==> src/rtl/uart_rx_oversampled.sv <==
`default_nettype none
// ============================================================================
// Module      : uart_rx_oversampled
// Description : Oversampling UART receiver. The serial line is synchronized,
//               the start bit is qualified at its midpoint, and every data and
//               stop bit is sampled once at mid-bit by counting baud ticks.
//               Data is received LSB-first.
// Ports       : CLK          - system clock, rising edge
//               RESET        - synchronous active-high reset
//               s_tick       - baud enable, NUM_TICKS pulses per bit period
//               rx_bit       - asynchronous serial input, idle high
//               data_out     - last correctly received word
//               rx_done_tick - one-cycle pulse when data_out was just updated
//               frame_error  - one-cycle pulse when the stop bit sampled low
// Parameters  : NBIT_DATA in 5..9, NUM_TICKS even and >= 8
// Revision    : 1.0 - initial release
// ============================================================================
module uart_rx_oversampled #(
  parameter int NBIT_DATA = 8,
  parameter int NUM_TICKS = 16
) (
  input  logic                 CLK,
  input  logic                 RESET,
  input  logic                 s_tick,
  input  logic                 rx_bit,
  output logic [NBIT_DATA-1:0] data_out,
  output logic                 rx_done_tick,
  output logic                 frame_error
);

  localparam int c_SW = $clog2(NUM_TICKS);
  localparam int c_NW = $clog2(NBIT_DATA);

  localparam logic [c_SW-1:0] c_S_MID  = c_SW'(NUM_TICKS / 2 - 1);
  localparam logic [c_SW-1:0] c_S_LAST = c_SW'(NUM_TICKS - 1);
  localparam logic [c_NW-1:0] c_N_LAST = c_NW'(NBIT_DATA - 1);

  localparam logic [1:0] c_IDLE  = 2'd0;
  localparam logic [1:0] c_START = 2'd1;
  localparam logic [1:0] c_DATA  = 2'd2;
  localparam logic [1:0] c_STOP  = 2'd3;

  logic                 r_sync1;
  logic                 r_sync2;
  logic [1:0]           r_state;
  logic [c_SW-1:0]      r_s_cnt;
  logic [c_NW-1:0]      r_n_cnt;
  logic [NBIT_DATA-1:0] r_shift;
  logic [NBIT_DATA-1:0] r_data;
  logic                 r_done;
  logic                 r_ferr;

  logic                 w_rx_s;
  logic [1:0]           w_state_next;
  logic [c_SW-1:0]      w_s_cnt_next;
  logic [c_NW-1:0]      w_n_cnt_next;
  logic [NBIT_DATA-1:0] w_shift_next;
  logic                 w_stop_sample;
  logic                 w_done_set;
  logic                 w_ferr_set;

  assign w_rx_s = r_sync2;

  // State register, counters, shift register, synchronizer and the
  // registered result outputs. Synchronizer resets high so that reset
  // release never looks like a falling edge on an idle line.
  always_ff @(posedge CLK) begin
    if (RESET) begin
      r_sync1 <= 1'b1;
      r_sync2 <= 1'b1;
      r_state <= c_IDLE;
      r_s_cnt <= '0;
      r_n_cnt <= '0;
      r_shift <= '0;
      r_data  <= '0;
      r_done  <= 1'b0;
      r_ferr  <= 1'b0;
    end else begin
      r_sync1 <= rx_bit;
      r_sync2 <= r_sync1;
      r_state <= w_state_next;
      r_s_cnt <= w_s_cnt_next;
      r_n_cnt <= w_n_cnt_next;
      r_shift <= w_shift_next;
      r_done  <= w_done_set;
      r_ferr  <= w_ferr_set;
      if (w_done_set) begin
        r_data <= r_shift;
      end
    end
  end

  // Next-state logic. Only the IDLE start detection runs without a tick.
  always_comb begin
    w_state_next = r_state;
    w_s_cnt_next = r_s_cnt;
    w_n_cnt_next = r_n_cnt;
    w_shift_next = r_shift;
    case (r_state)
      c_IDLE: begin
        if (!w_rx_s) begin
          w_state_next = c_START;
          w_s_cnt_next = '0;
        end
      end
      c_START: begin
        if (s_tick) begin
          if (r_s_cnt == c_S_MID) begin
            // A line that is high again at mid start bit was a glitch.
            if (!w_rx_s) begin
              w_state_next = c_DATA;
              w_s_cnt_next = '0;
              w_n_cnt_next = '0;
            end else begin
              w_state_next = c_IDLE;
            end
          end else begin
            w_s_cnt_next = r_s_cnt + 1'b1;
          end
        end
      end
      c_DATA: begin
        if (s_tick) begin
          if (r_s_cnt == c_S_LAST) begin
            w_s_cnt_next = '0;
            w_n_cnt_next = r_n_cnt + 1'b1;
            w_shift_next = {w_rx_s, r_shift[NBIT_DATA-1:1]};
            if (r_n_cnt == c_N_LAST) begin
              w_state_next = c_STOP;
            end
          end else begin
            w_s_cnt_next = r_s_cnt + 1'b1;
          end
        end
      end
      c_STOP: begin
        if (s_tick) begin
          if (r_s_cnt == c_S_LAST) begin
            w_state_next = c_IDLE;
          end else begin
            w_s_cnt_next = r_s_cnt + 1'b1;
          end
        end
      end
      default: begin
        w_state_next = c_IDLE;
      end
    endcase
  end

  // Output decode: the stop-bit sample decides between done and error.
  // Both results are registered, so the pulses appear one cycle later.
  always_comb begin
    w_stop_sample = (r_state == c_STOP) && s_tick && (r_s_cnt == c_S_LAST);
    w_done_set    = w_stop_sample && w_rx_s;
    w_ferr_set    = w_stop_sample && !w_rx_s;
  end

  assign data_out     = r_data;
  assign rx_done_tick = r_done;
  assign frame_error  = r_ferr;

endmodule
`default_nettype wire

==> config.mk <==
export PLATFORM = ihp-sg13g2
export DESIGN_NAME = uart_rx_oversampled
export DESIGN_NICKNAME = d
export VERILOG_FILES = /design/src/rtl/uart_rx_oversampled.sv
export SDC_FILE = /design/constraint.sdc
export NUM_CORES = 1
export LEC_CHECK = 0
export BUFFER_PORTS_ARGS = -buffer_cell sg13g2_buf_1
export CAP_MARGIN = 20
export CORE_MARGIN = 22
export CORE_UTILIZATION = 30
export DETAILED_ROUTE_END_ITERATION = 7
export GPL_TIMING_DRIVEN = 0
export PLACE_DENSITY_LB_ADDON = 0.15
export SLEW_MARGIN = 20
export SYNTH_ARGS = -nofsm -noshare
export SYNTH_HDL_FRONTEND = slang
export SYNTH_SLANG_ARGS = --single-unit
==> constraint.sdc <==
create_clock -name CLK -period 0.9 [get_ports CLK]
set_clock_uncertainty 0.05 [all_clocks]
set_input_delay 0 -clock CLK [delete_from_list [all_inputs] [get_ports CLK]]
set_output_delay 0 -clock CLK [all_outputs]
set_load 0.05 [all_outputs]
Word-level counts from Yosys, hierarchy flattened
Index checks and enable logic that the tools add are counted.

cells by class
  add/sub/neg operators = 2
  equal/unequal tests = 16
  multiplexer cells = 24
  reductions and logical operators = 11

operator list
  cell                   count
  $mux W4                7
  $ne A2 B2 Y1 const B   10
  $mux W2                9
  $pmux W4 S4            1
  $mux W3                5
  $pmux W2 S4            1
  $reduce_and A8 Y1      1
  $pmux W3 S2            1
  $reduce_and A6 Y1      1
  $add A4 B1 Y4 const B  1
  $eq A2 B2 Y1 const B   2
  $eq A4 B3 Y1 const B   1
  $eq A4 B4 Y1 const B   1
  $logic_and A1 B1 Y1    4
  $reduce_and A4 Y1      1
  $add A3 B1 Y3 const B  1
  $eq A3 B3 Y1 const B   1
  $reduce_and A3 Y1      1
  $eq A2 B1 Y1 const B   1
  $logic_not A2 Y1       1
  $reduce_bool A2 Y1     1
  $logic_not A1 Y1       1

storage, ports and cells
  flip-flop bits (word level) = 29
  input bits = 4
  output and inout port bits = 10
  logic and storage cells = 62

Longest topological paths before layout
Gate-level depths: netlist of the first run.

  depth in word-level cells = 5
  mapped depth = 6
  mapped depth without buffers = 4

Worst setup path before layout of the first run
No wires, ideal clock.

  path type = reg2reg
  from = register r_s_cnt[2]
  to = register r_shift[7]
  library setup time = 0.127 ns
  data arrival time = 0.797 ns
  required time = 0.723 ns
  path slack = -0.074 ns
  cell stages (with the launch flop) = 7
  path buffers = 2
  period minus slack after synthesis = 0.974 ns
  cells stage by stage = dfrbpq_1 and4_1 buf_8 and3_1 buf_8 nand2_2 a21oi_2

on the way
  longest elaborated chain between the ends = 2

RTL lines
  element                      line  source
  start: declaration           46    logic [c_SW-1:0] r_s_cnt;
  start signal: assignment     82    r_s_cnt <= w_s_cnt_next;
  $eq A4 B4 Y1                 124   if (r_s_cnt == c_S_LAST) begin
  $reduce_and A3 Y1 (no line)  -
  end signal: assignment       84    r_shift <= w_shift_next;
  end: declaration             48    logic [NBIT_DATA-1:0] r_shift;

No other way between the ends.
A chain may end at the register's enable or synchronous reset.

Final worst setup path of the first run
  from = register r_state[1]
  to = register r_data[2], in the netlist data_out[2]

on the way
  longest elaborated chain between the ends = 4

RTL lines
  element                            line  source
  start: declaration                 45    logic [1:0] r_state;
  start signal: assignment           71    r_state <= c_IDLE;
  start signal: assignment           81    r_state <= w_state_next;
  $eq A2 B2 Y1                       154   w_stop_sample = (r_state == c_STOP) && s_tick && (r_s_cnt == c_S_LAST);
  $logic_and A1 B1 Y1 (2 in series)  154
  $logic_and A1 B1 Y1                155   w_done_set = w_stop_sample && w_rx_s;
  end signal: assignment             88    r_data <= r_shift;
  end: declaration                   49    logic [NBIT_DATA-1:0] r_data;

No other way between the ends.

==> results.sh, run 1 <==
export IMPL_cts_root_buf="buf_4"
export IMPL_end_kind="flip-flop"
export IMPL_coreArea_um2=9720
export IMPL_synth_top_area_cell="dfrbpq_1"
export IMPL_regToRegSetupSlack_ns=-0.12
export IMPL_startpoint_type="flip-flop"
export IMPL_r2r_start="r_state[1]$_SDFFE_PP0P_"
export IMPL_synth_xor_area_share_pct=0.494
export IMPL_synth_distinct_cells=33
export IMPL_reg2regPathDepth=7
export IMPL_design_die_area_um2=20400
export IMPL_viasPerCell=5.21
export IMPL_post_place_ws_ns=-0.299
export IMPL_drv_cap=0
export IMPL_slew_headroom_pct=89.2
export IMPL_cp_required_ns=0.94
export IMPL_avgSynthCellArea_um2=17.4
export IMPL_cts_buffers=9
export IMPL_grt_pass1_vias=1370
export IMPL_grt_max_degree=9
export IMPL_hold_path_class="in2reg"
export IMPL_dr_wl_metal3_um=2270
export IMPL_cts_tree="done"
export IMPL_wl_metal2_um=3140
export IMPL_dp_cells=218
export IMPL_multi_input_area_um2=1340
export IMPL_design_power_total_mw=2.65
export IMPL_firstDrtPassIters=4
export IMPL_core_rowCount=26
export IMPL_num_fill_cells=619
export IMPL_power_leakage_nw=377
export IMPL_ys_flop_type="dfrbpq_1"
export IMPL_setup_ws_ns=-0.120
export IMPL_synth_comb_area_leader="simple AND/OR/NAND/NOR gates"
export IMPL_synth_area_um2=2940
export IMPL_synth_area_top_cells="dfrbpq_1 (48%), a21oi_2 (7.9%), nand2_2 (6.3%), nand2_1 (4.7%), buf_8 (4.0%)"
export IMPL_wl_per_cell_um=20.9
export IMPL_report_final_slew_viol_count=0
export IMPL_min_to="rx_done_tick$_SDFF_PP0_"
export IMPL_fmax_mhz=980
export IMPL_drc=0
export IMPL_antenna_found_initial=0
export IMPL_clk_pin_slew_ns=0.04
export IMPL_rsz0062_at_grt="true"
export IMPL_nNetsFinal=265
export IMPL_port_buffers=13
export IMPL_htree_num_levels=3
export IMPL_place_gp_congestion=0.468
export IMPL_synthToLayoutAreaGrowth_pct=36.6
export IMPL_powerDensity_nw_per_um2=661
export IMPL_synth_common_cells="dfrbpq_1 (29), nand2_1 (19), nand2_2 (17), a21oi_2 (16), a21oi_1 (10)"
export IMPL_cts_max_path_buffers=2
export IMPL_timing_rr_end="data_out[2]$_SDFFE_PP0P_"
export IMPL_ys_seq_elements=29
export IMPL_fin_util_pct=41.3
export IMPL_taps=0
export IMPL_tightestPinTransition_ns=0.270
export IMPL_clock_sinks=29
export IMPL_regArea_um2=1430
export IMPL_die_h_um=143
export IMPL_grt_total_usage_pct=3.88
export IMPL_syn_inst=169
export IMPL_drt_iter0_drc=86
export IMPL_via_count=1381
export IMPL_cp_max_fo=8
export IMPL_cp_arrival_ns=1.06
export IMPL_period_minus_slack_ns=1.02
export IMPL_whs_path_depth=5
export IMPL_holdWs_ns=0.139
export IMPL_synth_warnings=1
export IMPL_drv_fanout=0
export IMPL_synth_compound_area_share_pct=17.2
export IMPL_ir_drop_v=0.00502
export IMPL_io_pins=14
export IMPL_yosys_area_share_simple_pct=24.6
export IMPL_hpwl_um=3600
export IMPL_clk_latency_ns=0.22
export IMPL_setup_viol=25
export IMPL_ys_seq_area_share_pct=48.3
export IMPL_ant_nets=0
export IMPL_synthMuxAreaShare_pct=0
export IMPL_grt_pass1_wl_um=8470
export IMPL_drive_gt1_share_pct=36.2
export IMPL_yosysMostFrequentCell="dfrbpq_1"
export IMPL_critical_path_class="reg2reg"
export IMPL_outcome="finished with violations"
export IMPL_violations="negative setup slack"
export IMPL_start_util_pct=30.2
export IMPL_insertedDiodeCount=0
export IMPL_dr_wl_metal4_um=117
export IMPL_finalNonFillerCells=265
export IMPL_grt_overflow=0
export IMPL_fin_crit_sh_pct=113
export IMPL_hold_viol_final=0
export IMPL_yosysTopAreaCellShare_pct=48.3
export IMPL_drt_wl_total_um=5530
export IMPL_min_from="s_tick"
export IMPL_die_w_um=143
cells in the final DEF (no fill, tap or decap), types with 4 or more instances in the layout:
master | Yosys | layout
nor2_1 | 7 | 4
dlygate4sd3_1 | 0 | 5
a21oi_2 | 16 | 20
and3_1 | 5 | 4
buf_1 | 2 | 42
nand3_1 | 5 | 5
o21ai_1 | 9 | 9
buf_2 | 4 | 8
inv_1 | 6 | 9
nand2_1 | 19 | 10
dfrbpq_1 | 29 | 22
buf_4 | 1 | 10
tiehi | 1 | 29
a21oi_1 | 10 | 6
dfrbpq_2 | 0 | 7
buf_8 | 5 | 10
nand2_2 | 17 | 26
worst max-delay path by stage:
stage	from	endpoint	cells past startpoint
final	r_state[1]$_SDFFE_PP0P_	data_out[2]$_SDFFE_PP0P_	7
after global routing	r_state[1]$_SDFFE_PP0P_	data_out[2]$_SDFFE_PP0P_	7
after CTS	r_state[1]$_SDFFE_PP0P_	r_s_cnt[2]$_SDFFE_PP0P_	6
after detailed placement	r_state[1]$_SDFFE_PP0P_	r_s_cnt[2]$_SDFFE_PP0P_	6
after global placement	r_s_cnt[2]$_SDFFE_PP0P_	r_n_cnt[2]$_SDFFE_PP0P_	5
after floorplan	r_s_cnt[2]$_SDFFE_PP0P_	r_n_cnt[2]$_SDFFE_PP0P_	5
power breakdown:
group,total [mW],internal (mW),switching [mW]
combinational,0.148,0.0744,0.0732
clock,0.750,0.412,0.337
sequential,1.76,1.75,0.00665
total,2.65,2.24,0.417
kinds of logic after synthesis:
| group | count (synthesis) |
|---|---|
| compound gates | 43 |
| other cells | 1 |
| buf+inv | 20 |
| simple gates | 75 |
| xor+xnor | 1 |
| flops | 29 |
registers in the layout, summed over array words and instances (netlist names):
| name | count |
|---|---|
| data_out | 8 |
| r_shift | 8 |
| r_s_cnt | 4 |
| r_n_cnt | 3 |
| r_state | 2 |
| frame_error | 1 |
| r_sync1 | 1 |
| r_sync2 | 1 |
| rx_done_tick | 1 |
final cells by class:
class / count / share of cell area, %
Buffer: 11 / 5.60
Tie cell: 29 / 5.24
Sequential cell: 29 / 35.7
Clock buffer: 12 / 3.80
Timing Repair Buffer: 55 / 14.9
Clock inverter: 3 / 0.407
Multi-Input combinational cell: 119 / 33.3
Inverter: 7 / 0.994
per-layer routing:
metal	vias to the layer above	GRT usage (%)	share of wire, %
Metal4	0	0	2.1
Metal5	-	0	0
Metal2	592	10.1	57
Metal1	762	-	-
Metal3	27	5.94	41
per-stage QoR:
stage / TNS [ns] / area, um^2
after CTS: -2.50 / 3870
after global placement: -2.80 / 3250
after global routing: -3.76 / 4020
after floorplan: -0.631 / 3150
final: -2.31 / 4020
after detailed placement: -4.92 / 3300
worst max-delay path, cell delays in order (launching register included):
cell      delay (ns)
dfrbpq_2        0.21
buf_1           0.09
and3_2          0.14
nand4_1         0.10
buf_2           0.12
buf_8           0.09
nand2_2         0.03
a21oi_2         0.05
timing repair:
action	4_1_cts	5_1_grt
setup buffers	21	9
setup endpoints to repair	25	27
hold endpoints to repair	3	0
pin swaps	32	19
gates resized for setup	33	17
hold buffers	5	0
Power figures use the tool's default switching activity.
==> inputs of run 2 (changes only) <==
Settings changed: CAP_MARGIN 20 to unset, RECOVER_POWER set to 50.
==> results.sh, run 2 (synthesis results as in run 1) <==
export IMPL_outcome="finished with violations"
export IMPL_violations="negative setup slack"
export IMPL_grt_pass1_vias=1370
export IMPL_drt_wl_total_um=5530
export IMPL_core_rowCount=26
export IMPL_end_kind="flip-flop"
export IMPL_multi_input_area_um2=1340
export IMPL_via_count=1381
export IMPL_slowest_delay_ns=0.21
export IMPL_die_w_um=143
export IMPL_slowest_stage="dfrbpq_2"
export IMPL_rsz0062_at_grt="true"
export IMPL_setup_viol=25
export IMPL_cts_buffers=9
export IMPL_cp_max_fo=8
export IMPL_num_fill_cells=621
export IMPL_powerDensity_nw_per_um2=662
export IMPL_start_util_pct=30.2
export IMPL_dr_wl_metal4_um=138
export IMPL_cp_required_ns=0.94
export IMPL_nNetsFinal=265
export IMPL_cts_root_buf="buf_4"
export IMPL_seqPwrFrac_pct=66.3
export IMPL_tns_ns=-2.31
export IMPL_combPwrFrac_pct=5.4
export IMPL_tightestPinTransition_ns=0.270
export IMPL_placed_area_um2=3300
export IMPL_port_buffers=13
export IMPL_power_switching_share_pct=15.6
export IMPL_grt_max_degree=9
export IMPL_grt_total_usage_pct=3.88
export IMPL_design_die_area_um2=20400
export IMPL_slew_headroom_pct=89.2
export IMPL_io_pins=14
export IMPL_layout_commonest_cell="buf_1"
export IMPL_post_place_ws_ns=-0.299
export IMPL_power_leakage_nw=378
export IMPL_taps=0
export IMPL_fin_util_pct=41.2
export IMPL_synthToLayoutAreaGrowth_pct=36.0
export IMPL_crit_path_cell_trace="buf_1 -> and3_2 -> nand4_1 -> buf_2 -> buf_8 -> nand2_2 -> a21oi_2"
export IMPL_startpoint_type="flip-flop"
export IMPL_insertedDiodeCount=0
export IMPL_coreArea_um2=9720
export IMPL_cts_max_path_buffers=2
export IMPL_viasPerCell=5.21
export IMPL_power_frac_clock_pct=28.2
export IMPL_htree_num_levels=3
export IMPL_fin_area_um2=4000
export IMPL_grt_pass1_wl_um=8470
export IMPL_period_minus_slack_ns=1.02
export IMPL_drt_iter0_drc=84
export IMPL_critical_path_class="reg2reg"
export IMPL_wl_per_cell_um=20.9
export IMPL_cts_tree="done"
export IMPL_clock_sinks=29
export IMPL_clk_pin_slew_ns=0.04
export IMPL_grt_overflow=0
export IMPL_drv_cap=0
export IMPL_wl_metal2_um=3120
export IMPL_power_internal_mw=2.23
export IMPL_clk_latency_ns=0.22
export IMPL_hold_viol_final=0
export IMPL_drive_gt1_share_pct=35.8
export IMPL_ant_nets=0
export IMPL_path_buf_inv=3
export IMPL_hpwl_um=3600
export IMPL_fin_crit_sh_pct=113
export IMPL_die_h_um=143
export IMPL_fmax_mhz=980
export IMPL_antenna_found_initial=0
export IMPL_path_delay_family="buffers and inverters"
export IMPL_power_net_switching_mw=0.414
export IMPL_final_cell_mix="buf_1 (43), tiehi (29), nand2_2 (26), dfrbpq_1 (22), a21oi_2 (20)"
export IMPL_dr_wl_metal3_um=2280
export IMPL_report_final_slew_viol_count=0
export IMPL_place_gp_congestion=0.468
export IMPL_cp_arrival_ns=1.06
export IMPL_regArea_um2=1430
export IMPL_hold_path_class="in2reg"
export IMPL_ir_drop_v=0.00502
export IMPL_drc=0
export IMPL_firstDrtPassIters=4
export IMPL_setup_ws_ns=-0.120
export IMPL_drv_fanout=0
==> run 2: changes by cell type in the layout (fill, tap and decap cells not counted) <==
cell	change
buf_1	+1
buf_8	-1
==> run 2: stage by stage <==
stage	total power, mW	hold slack, ns	std cells
after floorplan	1.84	0.0531	197
after global placement	1.86	0.129	210
final	2.65	0.139	265
after detailed placement	1.87	0.116	218
after CTS	2.65	0.128	258
after global routing	2.75	0.151	265
==> run 2: worst reg2reg max path, delay by kind of cell (launching register included) <==
family          cells  stage delay [ns]
simple gates        3             0.27
buf+inv             3             0.30
compound gates      1             0.05
flops               1             0.21
==> run 2: layer usage <==
metal   track usage [%]  share of wire [%]  vias to the layer above
Metal1                -                  -                      762
Metal2             10.1                 56                      589
Metal3             5.94                 41                       30
Metal4                0                2.5                        0
Metal5                0                  0                        -
==> run 2: worst paths after layout <==
kind	to	cells past startpoint	from	slack, ns
worst min register to register	r_sync2$_SDFF_PP1_	1	r_sync1$_SDFF_PP1_	0.24
worst max register to register	data_out[2]$_SDFFE_PP0P_	7	r_state[1]$_SDFFE_PP0P_	-0.12
worst min-delay path	rx_done_tick$_SDFF_PP0_	5	s_tick	0.14
worst max-delay path	data_out[2]$_SDFFE_PP0P_	7	r_state[1]$_SDFFE_PP0P_	-0.12
==> run 2: power groups by stage <==
stage | logic, mW | clock network, mW | registers, mW
2_1_floorplan | 0.0689 | 0 | 1.77
3_3_place_gp | 0.0901 | 0 | 1.77
3_5_place_dp | 0.0948 | 0 | 1.77
4_1_cts | 0.118 | 0.784 | 1.75
5_1_grt | 0.158 | 0.840 | 1.75
6_report | 0.144 | 0.747 | 1.76
==> run 2: repair_timing <==
action                                 CTS  global route
pin swaps                               32            19
hold buffers                             5             0
setup endpoints to repair               25            27
endpoints found under the hold margin    3             0
resized for setup                       33            17
setup buffers                           21             9
==> run 2: cell type report <==
class	instances	share of cell area, %
Timing Repair Buffer	55	15.0
Clock inverter	3	0.408
Sequential cell	29	35.8
Clock buffer	12	3.81
Tie cell	29	5.26
Multi-Input combinational cell	119	33.5
Inverter	7	0.998
Buffer	11	5.22
==> inputs of run 3 (changes only) <==
Settings changed: PLACE_DENSITY_LB_ADDON 0.15 to unset.
==> results.sh, run 3 (synthesis results as in run 1) <==
export IMPL_power_switching_share_pct=15.7
export IMPL_port_buffers=13
export IMPL_clk_latency_ns=0.22
export IMPL_via_count=1395
export IMPL_firstDrtPassIters=4
export IMPL_htree_num_levels=3
export IMPL_regToRegSetupSlack_ns=-0.16
export IMPL_ir_drop_v=0.00521
export IMPL_drive_gt1_share_pct=38.8
export IMPL_report_final_slew_viol_count=0
export IMPL_post_place_ws_ns=-0.304
export IMPL_combPwrFrac_pct=4.8
export IMPL_fin_crit_sh_pct=117
export IMPL_slowest_stage="dfrbpq_2"
export IMPL_cts_max_path_buffers=2
export IMPL_coreArea_um2=9720
export IMPL_slowest_delay_ns=0.19
export IMPL_fmax_mhz=947
export IMPL_cp_arrival_ns=1.10
export IMPL_clock_sinks=29
export IMPL_cp_common_cell="buf_8"
export IMPL_powerDensity_nw_per_um2=658
export IMPL_die_h_um=143
export IMPL_clk_pin_slew_ns=0.04
export IMPL_slew_headroom_pct=89.3
export IMPL_cp_max_fo=3
export IMPL_critical_path_class="reg2reg"
export IMPL_drt_wl_total_um=5410
export IMPL_setup_ws_ns=-0.156
export IMPL_taps=0
export IMPL_power_leakage_nw=379
export IMPL_core_rowCount=26
export IMPL_grt_overflow=0
export IMPL_end_kind="flip-flop"
export IMPL_timing_rr_end="r_n_cnt[1]$_SDFFE_PP0P_"
export IMPL_wl_per_cell_um=20.6
export IMPL_ant_nets=0
export IMPL_drv_cap=0
export IMPL_place_gp_congestion=0.461
export IMPL_grt_max_degree=9
export IMPL_fin_util_pct=41.4
export IMPL_cts_buffers=9
export IMPL_power_net_switching_mw=0.414
export IMPL_cts_root_buf="buf_4"
export IMPL_startpoint_type="flip-flop"
export IMPL_outcome="finished with violations"
export IMPL_viasPerCell=5.30
export IMPL_design_die_area_um2=20400
export IMPL_antenna_found_initial=0
export IMPL_setup_viol=26
export IMPL_rsz0062_at_grt="true"
export IMPL_period_minus_slack_ns=1.06
export IMPL_drt_iter0_drc=88
export IMPL_layout_commonest_cell="buf_1"
export IMPL_die_w_um=143
export IMPL_tightestPinTransition_ns=0.267
export IMPL_reg2regPathDepth=8
export IMPL_r2r_start="r_s_cnt[3]$_SDFFE_PP0P_"
export IMPL_power_frac_clock_pct=28.9
export IMPL_startpoint="r_s_cnt[3]$_SDFFE_PP0P_"
export IMPL_cp_required_ns=0.94
export IMPL_final_cell_mix="buf_1 (40), nand2_2 (34), tiehi (29), dfrbpq_1 (23), a21oi_2 (19)"
export IMPL_synthToLayoutAreaGrowth_pct=36.7
export IMPL_nNetsFinal=262
export IMPL_grt_total_usage_pct=3.86
export IMPL_violations="negative setup slack"
export IMPL_power_internal_mw=2.23
export IMPL_crit_path_cell_trace="buf_8 -> buf_16 -> xnor2_1 -> nand2_2 -> buf_4 -> buf_8 -> o21ai_1 -> a21oi_1"
export IMPL_drv_fanout=0
export IMPL_hpwl_um=3630
export IMPL_seqPwrFrac_pct=66.3
export IMPL_hold_viol_final=0
export IMPL_insertedDiodeCount=0
export IMPL_hold_path_class="in2reg"
export IMPL_io_pins=14
export IMPL_start_util_pct=30.2
export IMPL_grt_pass1_vias=1399
export IMPL_drc=0
export IMPL_endpoint="r_n_cnt[1]$_SDFFE_PP0P_"
export IMPL_grt_pass1_wl_um=8540
export IMPL_cts_tree="done"
==> run 3: changes by cell type in the layout (fill, tap and decap cells not counted), sizes merged <==
| cell | delta |
|---|---|
| dlygate4sd3 | -1 |
| buf | -1 |
==> run 3: critical path: cells and delay by family, from the launching register on <==
kind            cells  cell delay, ns
flops               1            0.19
compound gates      2            0.16
simple gates        1            0.10
xor+xnor            1            0.12
buf+inv             4            0.31
==> run 3: worst min-delay path by stage <==
| stage | start | end | cells after the start |
|---|---|---|---|
| 2_1_floorplan | s_tick | frame_error$_SDFF_PP0_ | 2 |
| 4_1_cts | s_tick | rx_done_tick$_SDFF_PP0_ | 5 |
| 3_3_place_gp | rx_bit | r_sync1$_SDFF_PP1_ | 2 |
| 3_5_place_dp | rx_bit | r_sync1$_SDFF_PP1_ | 2 |
| 5_1_grt | s_tick | rx_done_tick$_SDFF_PP0_ | 5 |
| 6_report | s_tick | rx_done_tick$_SDFF_PP0_ | 5 |
==> run 3: per-stage QoR <==
| stage | TNS, ns | area (um^2) | power (mW) | cells | hold WS, ns |
|---|---|---|---|---|---|
| floorplan | -0.631 | 3150 | 1.84 | 197 | 0.0531 |
| global placement | -2.45 | 3250 | 1.86 | 210 | 0.115 |
| detailed placement | -4.72 | 3300 | 1.87 | 218 | 0.117 |
| CTS | -2.21 | 3830 | 2.66 | 256 | 0.112 |
| global route | -4.03 | 4020 | 2.74 | 263 | 0.138 |
| finish | -2.15 | 4020 | 2.64 | 263 | 0.113 |
==> run 3: timing repair <==
action                                 in CTS  in global routing
resized for setup                          32                 21
setup buffers                              19                  7
setup endpoints to repair                  25                 27
pin swaps                                  28                 17
hold buffers                                4                  0
endpoints found under the hold margin       4                  0
==> run 3: final cells by class <==
class | instances | area, um^2
Buffer | 12 | 243
Clock buffer | 13 | 160
Clock inverter | 3 | 16.3
Fill cell | 607 | 5700
Inverter | 7 | 39.9
Multi-Input combinational cell | 119 | 1360
Sequential cell | 29 | 1430
Tie cell | 29 | 210
Timing Repair Buffer | 51 | 557
==> run 3: metal layers <==
layer	vias to the layer above	global-route usage (%)	routed length [um]
Metal3	24	5.35	2090
Metal1	753	-	-
Metal4	0	0	188
Metal2	618	10.8	3130
Metal5	-	0	0
==> run 3: power groups by stage <==
stage / sequential [mW] / clock (mW) / combinational (mW)
2_1_floorplan: 1.77 / 0 / 0.0689
3_3_place_gp: 1.77 / 0 / 0.0877
3_5_place_dp: 1.77 / 0 / 0.0937
4_1_cts: 1.75 / 0.786 / 0.123
5_1_grt: 1.75 / 0.847 / 0.141
6_report: 1.75 / 0.764 / 0.128
